File: config.mk
export PLATFORM = asap7
export DESIGN_NAME = zone_picker
export DESIGN_NICKNAME = d
export VERILOG_FILES = /design/src/rtl/zone_picker.sv
export SDC_FILE = /design/constraint.sdc
export NUM_CORES = 1
export LEC_CHECK = 0
export BUFFER_PORTS_ARGS = -buffer_cell BUFx2_ASAP7_75t_R
export CAP_MARGIN = 20
export CELL_PAD_IN_SITES_DETAIL_PLACEMENT = 2
export CELL_PAD_IN_SITES_GLOBAL_PLACEMENT = 2
export CORE_MARGIN = 2.5
export CORE_UTILIZATION = 39
export CORNER = TC
export DETAILED_ROUTE_END_ITERATION = 12
export PLACE_DENSITY_LB_ADDON = 0.08
export SYNTH_ARGS = -nofsm -noshare
export SYNTH_HDL_FRONTEND = slang
export SYNTH_SLANG_ARGS = --single-unit
File: constraint.sdc
# times in ps, capacitances in fF
create_clock -name clk -period 520 [get_ports clk]
set_clock_uncertainty 10 [all_clocks]
set_input_delay 26 -clock clk [delete_from_list [all_inputs] [get_ports clk]]
set_output_delay 26 -clock clk [all_outputs]
set_load 2 [all_outputs]
File: src/rtl/zone_picker.sv
// zone_picker
//
// Snapshots the 21-entry random-number history on a start pulse. It then
// scans the snapshot from entry 0 to entry 20 and rejects every value that
// is not a legal court zone (v >= ZONES). At most NEED accepted zones are
// offered, one at a time, over a valid/ready handshake.
//
// Ports
//   clk             rising-edge clock
//   reset           asynchronous, active-high reset
//   random_numbers  21 x 3-bit history, entry 0 newest
//   start           batch request, honoured only while idle
//   zone            zone index on offer
//   zone_valid      zone is on offer
//   zone_ready      consumer accepts zone (transfer when valid && ready)
//   busy            batch in progress
//   done            one-cycle pulse at batch end
//   issued_count    zones transferred in the current or last batch
//   skip_count      entries rejected in the current or last batch
module zone_picker #(
  parameter int ZONES = 5,
  parameter int NEED  = 8
) (
  input  logic       clk,
  input  logic       reset,
  input  logic [2:0] random_numbers [21],
  input  logic       start,
  output logic [2:0] zone,
  output logic       zone_valid,
  input  logic       zone_ready,
  output logic       busy,
  output logic       done,
  output logic [4:0] issued_count,
  output logic [4:0] skip_count
);

  localparam logic [3:0] ZONE_LIM = 4'(ZONES);
  localparam logic [4:0] NEED_LIM = 5'(NEED);
  localparam logic [4:0] LAST_IDX = 5'd20;

  typedef enum logic [1:0] {IDLE, SCAN, HOLD} state_t;

  state_t     state, state_d;
  logic [2:0] snap   [21];
  logic [2:0] snap_d [21];
  logic [4:0] idx, idx_d;
  logic [2:0] zone_d;
  logic       zone_valid_d, busy_d, done_d;
  logic [4:0] issued_d, skip_d;

  logic [2:0] cur;
  logic       accept;
  logic       at_last;
  logic [4:0] issued_inc;

  assign cur        = snap[idx];
  assign accept     = {1'b0, cur} < ZONE_LIM;
  assign at_last    = (idx == LAST_IDX);
  assign issued_inc = issued_count + 5'd1;

  // NOTE: every signal this block writes gets a default first, so no path
  // can leave it unassigned and infer a latch.
  always_comb begin
    state_d      = state;
    snap_d       = snap;
    idx_d        = idx;
    zone_d       = zone;
    zone_valid_d = zone_valid;
    busy_d       = busy;
    done_d       = 1'b0;
    issued_d     = issued_count;
    skip_d       = skip_count;

    unique case (state)
      IDLE: begin
        if (start) begin
          snap_d   = random_numbers;
          idx_d    = '0;
          issued_d = '0;
          skip_d   = '0;
          busy_d   = 1'b1;
          state_d  = SCAN;
        end
      end

      SCAN: begin
        if (accept) begin
          zone_d       = cur;
          zone_valid_d = 1'b1;
          state_d      = HOLD;
        end else begin
          skip_d = skip_count + 5'd1;
          if (at_last) begin
            busy_d  = 1'b0;
            done_d  = 1'b1;
            state_d = IDLE;
          end else begin
            idx_d = idx + 5'd1;
          end
        end
      end

      HOLD: begin
        // zone/zone_valid stay frozen until the consumer takes the value.
        if (zone_ready) begin
          zone_valid_d = 1'b0;
          issued_d     = issued_inc;
          if (issued_inc == NEED_LIM || at_last) begin
            busy_d  = 1'b0;
            done_d  = 1'b1;
            state_d = IDLE;
          end else begin
            idx_d   = idx + 5'd1;
            state_d = SCAN;
          end
        end
      end

      default: state_d = IDLE;
    endcase
  end

  // NOTE: sequential state uses non-blocking assignments so every register
  // samples the pre-edge values, independent of statement order.
  always_ff @(posedge clk or posedge reset) begin
    if (reset) begin
      state        <= IDLE;
      // NOTE: the snapshot is reset as well so a batch can never read
      // undefined history; it is small enough to live in flops.
      snap         <= '{default: '0};
      idx          <= '0;
      zone         <= '0;
      zone_valid   <= 1'b0;
      busy         <= 1'b0;
      done         <= 1'b0;
      issued_count <= '0;
      skip_count   <= '0;
    end else begin
      state        <= state_d;
      snap         <= snap_d;
      idx          <= idx_d;
      zone         <= zone_d;
      zone_valid   <= zone_valid_d;
      busy         <= busy_d;
      done         <= done_d;
      issued_count <= issued_d;
      skip_count   <= skip_d;
    end
  end

endmodule
==> run metrics, run 1 <==
status finished, final reports clean; Crit path top cell by count AOI211x1; largest net degree at the start of global routing 91; busiest grt layer M3; Clk Latency, worst-skew pair 67 ps; CP max stage cell DFFASRHQNx1; Period minus WS final about 440 ps; Detail Route Antenna Nets 0; Worst Setup SP idx[0]; min-delay src random_numbers[21]; Setup violations, final 0; Placeable Area 163 um2; placed insts 677; max-cap violation count 0; routed wire length 1910 um; P_leak 61.1 nW; Max Root-Sink Buffers 2; nets 796; total track usage 0.0717; Vias per Instance 6.32; gpl congestion ~0.52; Initial DRT Pass Iterations 4; Crit. End Element register; vias in the first global route 5306; hpwl dp 1150 um; RR Startpoint idx[0]; Final Non-Filler Cells 828; Crit path required time ~560 ps; Crit path largest cell delay approximately 75 ps; Worst EP arrival 477 ps; setup TNS 0 ps; DR WL/cell between 2 and 2.5 um; row cnt 47; Synth async-reset ratio 1.00; GR Util M3 0.152; Yosys reg bits 86; share of cells above drive strength 1 0.497; most frequent cells in the layout 219 x BUFx2, 86 x DFFASRHQNx1, 86 x TIEHIx1; pwr/cell area 11400 nW/um2; clock-pin slew on the worst setup and hold paths ~28 ps; CTS resizes 0; measured slew at the worst slew-check pin 239 ps; clock sinks 86; RSZ-0062 raised after global routing no; Fin. Hold Viols 0; M4 GRT Util 0.0321; Layout area overhead 34.6%; # port buffers 82; Syn. warnings 1; final max-slew violation count 0; total global routing overflow 0; Residual DRC 0; Clock Tree Root BUFx4; # IOs 83; routing usage on M2 0.140; syn_area_per_cell 0.149 um2; Top FF cell, synth DFFASRHQNx1; worst IR drop on VDD 0.00370 V; Starting Density 0.398; # diodes 0; Critical Path Start Type register; DRT iter0 DRCs roughly 100; Die Span X 17.9 um; Die Ht 17.9 um; H-tree levels 3; commonest non-fill, non-tap cell in the layout BUFx2; Fmax achieved about 2300 MHz; CTS tree done; synthesized instance count approximately 440; CP cell instances BUFx3 -> AND2x2 -> AO21x1 -> AO222x2 -> AOI211x1 -> NOR3x1 -> AOI211x1 -> AO22x2 -> AND5x1 -> OR3x1; Setup Fix Bufs, Post-CTS 0; Die ar. 320 um2; first-pass GRT wire length 2940 um; vias 5235; CTS Buf Count 9; critical path class reg2reg; Worst Path Max Fanout 23; Distinct cells, synth 36; fin crit share 0.845; min-delay worst type in2reg; Fill cells ~1200; Seq/Total Area, Yosys 0.502; cell area after synthesis 64.9 um2; relative slew slack 0.254
where the power goes:
group          leakage, nW  switching, mW  internal [mW]
Sequential            15.6         0.0738          0.312
Combinational         43.3          0.230          0.257
Clock                 2.22         0.0673         0.0589
cell usage after synthesis (2+ instances only):
cell         instances  area (um2)
DFFASRHQNx1         86        32.6
NAND2x1             70        6.12
OA21x2              66        6.74
AO21x1              46        4.02
AND2x2              33        2.89
INVx1               29        1.27
BUFx2               19        1.39
OR3x1               11       0.962
AND3x1              10       0.875
NOR2x1               7       0.612
OR2x2                6       0.525
AO222x2              5       0.875
AOI211x1             5       0.875
OA211x2              5       0.583
AND4x1               4       0.408
AO21x2               4       0.408
BUFx3                3       0.262
BUFx6f               3       0.437
OAI21x1              3       0.350
OAI22x1              3       0.437
AO22x1               2       0.262
NOR3x1               2       0.321
sequential cells by signal (all words and copies together) (netlist names):
name          cells
snap             63
idx               5
issued_count      5
skip_count        5
zone              3
state             2
busy              1
done              1
zone_valid        1
cells by family after synthesis:
group                     synth area share
buffers and inverters               0.0559
DFF                                  0.502
xor gates and xnor gates           0.00494
and+or+nand+nor                      0.199
AOI/OAI and AO/OA                    0.237
other                             0.000674
path summary, 6_finish.rpt:
check,depth (start not counted),to,slack (ps)
setup / recovery,10,idx[2],81
hold / removal,4,snap[21],4
setup reg to reg,10,idx[2],81
hold reg to reg,1,busy,49
max in group asynchronous,4,snap[57],369
min in group asynchronous,3,snap[10],5
per-stage QoR:
step	instance area, um2	power, mW	utilization	worst slack, ps	hold WS, ps
floorplan	68.6	0.793	-	88.8	26.7
global placement	75.8	0.842	0.465	96.7	43.2
detailed placement	75.8	0.850	0.465	86.3	43.4
CTS	86.9	0.989	0.533	83.5	0.564
global route	87.4	1.04	0.536	62.5	0.205
finish	87.4	0.999	0.536	80.8	3.66
worst max-delay path: cells and delay by family (launching register included):
| kind | cells | cell delay [ps] |
|---|---|---|
| compound gates | 5 | 158 |
| buf+inv | 1 | 42 |
| flops | 1 | 75 |
| simple gates | 4 | 126 |
layer usage:
layer	wire length, um	vias up
M7	0	-
M2	679	2930
M5	87	0
M4	169	63
M1	-	1972
M6	0	0
M3	976	270
final cells by class:
cell class / instances / area, um2 / area share
multi-input cells: 292 / 28.6 / 0.328
tie cells: 86 / 3.76 / 0.0430
flip-flops and latches: 86 / 32.6 / 0.373
inverters: 31 / 1.46 / 0.0167
repair buffers: 223 / 16.4 / 0.188
well taps: 94 / 2.74 / 0.0314
clock buffers: 14 / 1.65 / 0.0189
clock inverters: 2 / 0.146 / 0.00167
what timing repair did:
item / in CTS / in global routing
setup endpoints to repair: 0 / 0
hold buffers: 128 / 7
hold endpoints to repair: 115 / 7
(Power assumes the default switching activity.)
==> inputs of run 2 (changes only) <==
Settings changed: ABC_AREA set to 1, CORE_UTILIZATION 39 to 38.
Clock period 520 ps to 438 ps, I/O delays scaled along.
==> run metrics, run 2 <==
CTS tree done; Synth async-reset ratio 1.00 (unchanged); row cnt 50 (+6.4%); Critical R2R Capture zone[1]; fin crit share 0.960 (+0.115); total global routing overflow 0 (unchanged); Starting Density 0.392 (-0.00643); # diodes 0 (unchanged); Vias per Instance 6.26 (-0.97%); min-delay worst type in2async; Seq/Total Area, Yosys 0.446 (-0.0561); Die Ht 18.9 um (+5.4%); clock-pin slew on the worst setup and hold paths 28 ps (about the same); DR WL/cell 2.43 um (+5.3%); Yosys reg bits 86 (unchanged); ranking of synthesized cells by area DFFASRHQNx1 45%, NOR2x1 12%, AO21x1 9.8%; CTS Buf Count 9 (unchanged); Routed M4 length 196 um (+16%); Crit path required time 488 ps (-70 ps); P_leak 68.1 nW (+12%); Critical Path End zone[1]; RSZ-0062 raised after global routing no; relative slew slack 0.269 (+0.0155); Placeable Area 187 um2 (+14%); setup TNS 0 ps (unchanged); nets 950 (+19%); Die ar. 356 um2 (+11%); Tot Pwr 1.39 mW (+39%); total track usage 0.0747 (+0.00302); most frequent cells in the layout 275 x BUFx2, 101 x NOR2x1, 86 x DFFASRHQNx1, 86 x TIEHIx1, 82 x AO21x1; largest net degree at the start of global routing 70 (-23%); Die Span X 18.9 um (+5.4%); final max-slew violation count 0 (unchanged); gpl congestion 0.527 (+1.9%); Critical Path Start Type register; H-tree levels 3 (unchanged); Biggest register snap; Worst R2R Setup Slack 17 ps (-63 ps); Fmax achieved 2380 MHz (+4.4%); status finished, final reports clean; Setup violations, final 0 (unchanged); Syn. warnings 1 (unchanged); worst IR drop on VDD 0.00379 V (+2.2%); synth cell count leaders 101 x NOR2x1, 86 x DFFASRHQNx1, 82 x AO21x1, 51 x INVx1, 50 x NAND2x1; Residual DRC 0 (unchanged); # port buffers 82 (unchanged); vias in the first global route 6226 (+17%); Period minus WS final 421 ps (-18.7 ps); first-pass GRT wire length 3430 um (+17%); syn_area_per_cell 0.137 um2 (-8.1%); DRT iter0 DRCs 146 (+40%); # IOs 83 (unchanged); cell area after synthesis 73.1 um2 (+13%); share of cells above drive strength 1 0.376 (-0.121); Crit. End Element register; Final Non-Filler Cells 988 (+19%); RR Startpoint idx[0]; Synth area leader DFFASRHQNx1; Setup Fix Bufs, Post-CTS 0 (unchanged); DR WL M3 1290 um (+32%); Hold Slack 6.08 ps (+2.43 ps); Worst Path Max Fanout 36 (+57%); placed insts 780 (+15%); critical path class reg2reg; Detail Route Antenna Nets 0 (unchanged); Distinct cells, synth 26 (-28%); Worst Setup SP idx[0]; Top FF cell, synth DFFASRHQNx1; pwr/cell area 14100 nW/um2 (+23%); most frequent cell after synthesis NOR2x1; Synth top area share 0.446 (-0.0561); synthesized instance count 534 (+22%); commonest non-fill, non-tap cell in the layout BUFx2; wl on M2 830 um (+22%); Worst EP arrival 470 ps (-7 ps); CTS resizes 0 (unchanged); Clk Latency, worst-skew pair 67 ps (about the same); Clock Tree Root BUFx4; Fin. Hold Viols 0 (unchanged); Initial DRT Pass Iterations 4 (unchanged); Max Root-Sink Buffers 2 (unchanged); R2R depth 12 (+2); max reg flops 63 (unchanged); max-cap violation count 0 (unchanged); measured slew at the worst slew-check pin 234 ps (-4.97 ps); hpwl dp 1300 um (+14%); clock sinks 86 (unchanged); vias 6186 (+18%); routed wire length 2400 um (+26%); Layout area overhead 35.4%
[run 2: cell type report]
cell class | count | area [um2]
Tie cell | 86 | 3.76
Clock buffer | 11 | 1.17
Inverter | 54 | 2.60
Timing Repair Buffer | 284 | 21.0
Sequential cell | 86 | 32.6
Fill cell | 1361 | 87.7
Clock inverter | 5 | 0.408
Multi-Input combinational cell | 362 | 34.4
Tap cell | 100 | 2.92
[run 2: repair_timing]
action                                  4_1_cts  5_1_grt
hold buffers                                162       30
endpoints found under the setup margin        0        0
endpoints found under the hold margin       134       36
[run 2: power breakdown]
| part | switching [mW] | internal, mW | total, mW |
|---|---|---|---|
| combinational | 0.437 | 0.360 | 0.797 |
| clock | 0.0862 | 0.0521 | 0.138 |
| sequential | 0.0953 | 0.359 | 0.454 |
[run 2: stage by stage]
step / utilization / setup slack (ps) / cell area [um2]
2_1_floorplan: - / 102 / 76.8
3_3_place_gp: 0.447 / 51.5 / 83.3
3_5_place_dp: 0.447 / 43.6 / 83.3
4_1_cts: 0.518 / 39.9 / 96.7
5_1_grt: 0.530 / 0.0673 / 98.9
6_report: 0.530 / 17.5 / 98.9
[run 2: logic make-up after synthesis]
group | count (synthesis) | synth area share
other | 1 | 0.000599
DFF | 86 | 0.446
AOI/OAI and AO/OA | 169 | 0.238
and+or+nand+nor | 193 | 0.233
buffers and inverters | 85 | 0.0820
[run 2: worst min path at each step]
stage | slack [ps] | start | depth (start not counted) | end
4_1_cts | -39 | random_numbers[2] | 2 | snap[2]
3_3_place_gp | 36 | random_numbers[59] | 2 | snap[59]
6_report | 6 | reset | 3 | snap[6]
3_5_place_dp | 37 | random_numbers[36] | 2 | snap[36]
5_1_grt | 6 | reset | 3 | snap[4]
2_1_floorplan | 20 | random_numbers[34] | 1 | snap[34]
[run 2: critical path, stage by stage, from the launching register on]
cell         delay, ps
DFFASRHQNx1         64
BUFx10              36
INVx11              36
NOR2x1              21
OAI21x1             17
AOI21x1             15
NAND2x1             20
OAI21x1             15
AOI21x1             24
AOI21x1             21
NOR2x1              53
INVx1               29
AO21x1              28
[run 2: routing by layer]
layer / part of all wire / global-route usage / vias up
M1: - / - / 2333
M2: 0.35 / 0.141 / 3490
M3: 0.54 / 0.168 / 304
M4: 0.082 / 0.0303 / 59
M5: 0.037 / 0.0210 / 0
M6: 0 / 0 / 0
M7: 0 / 0 / -
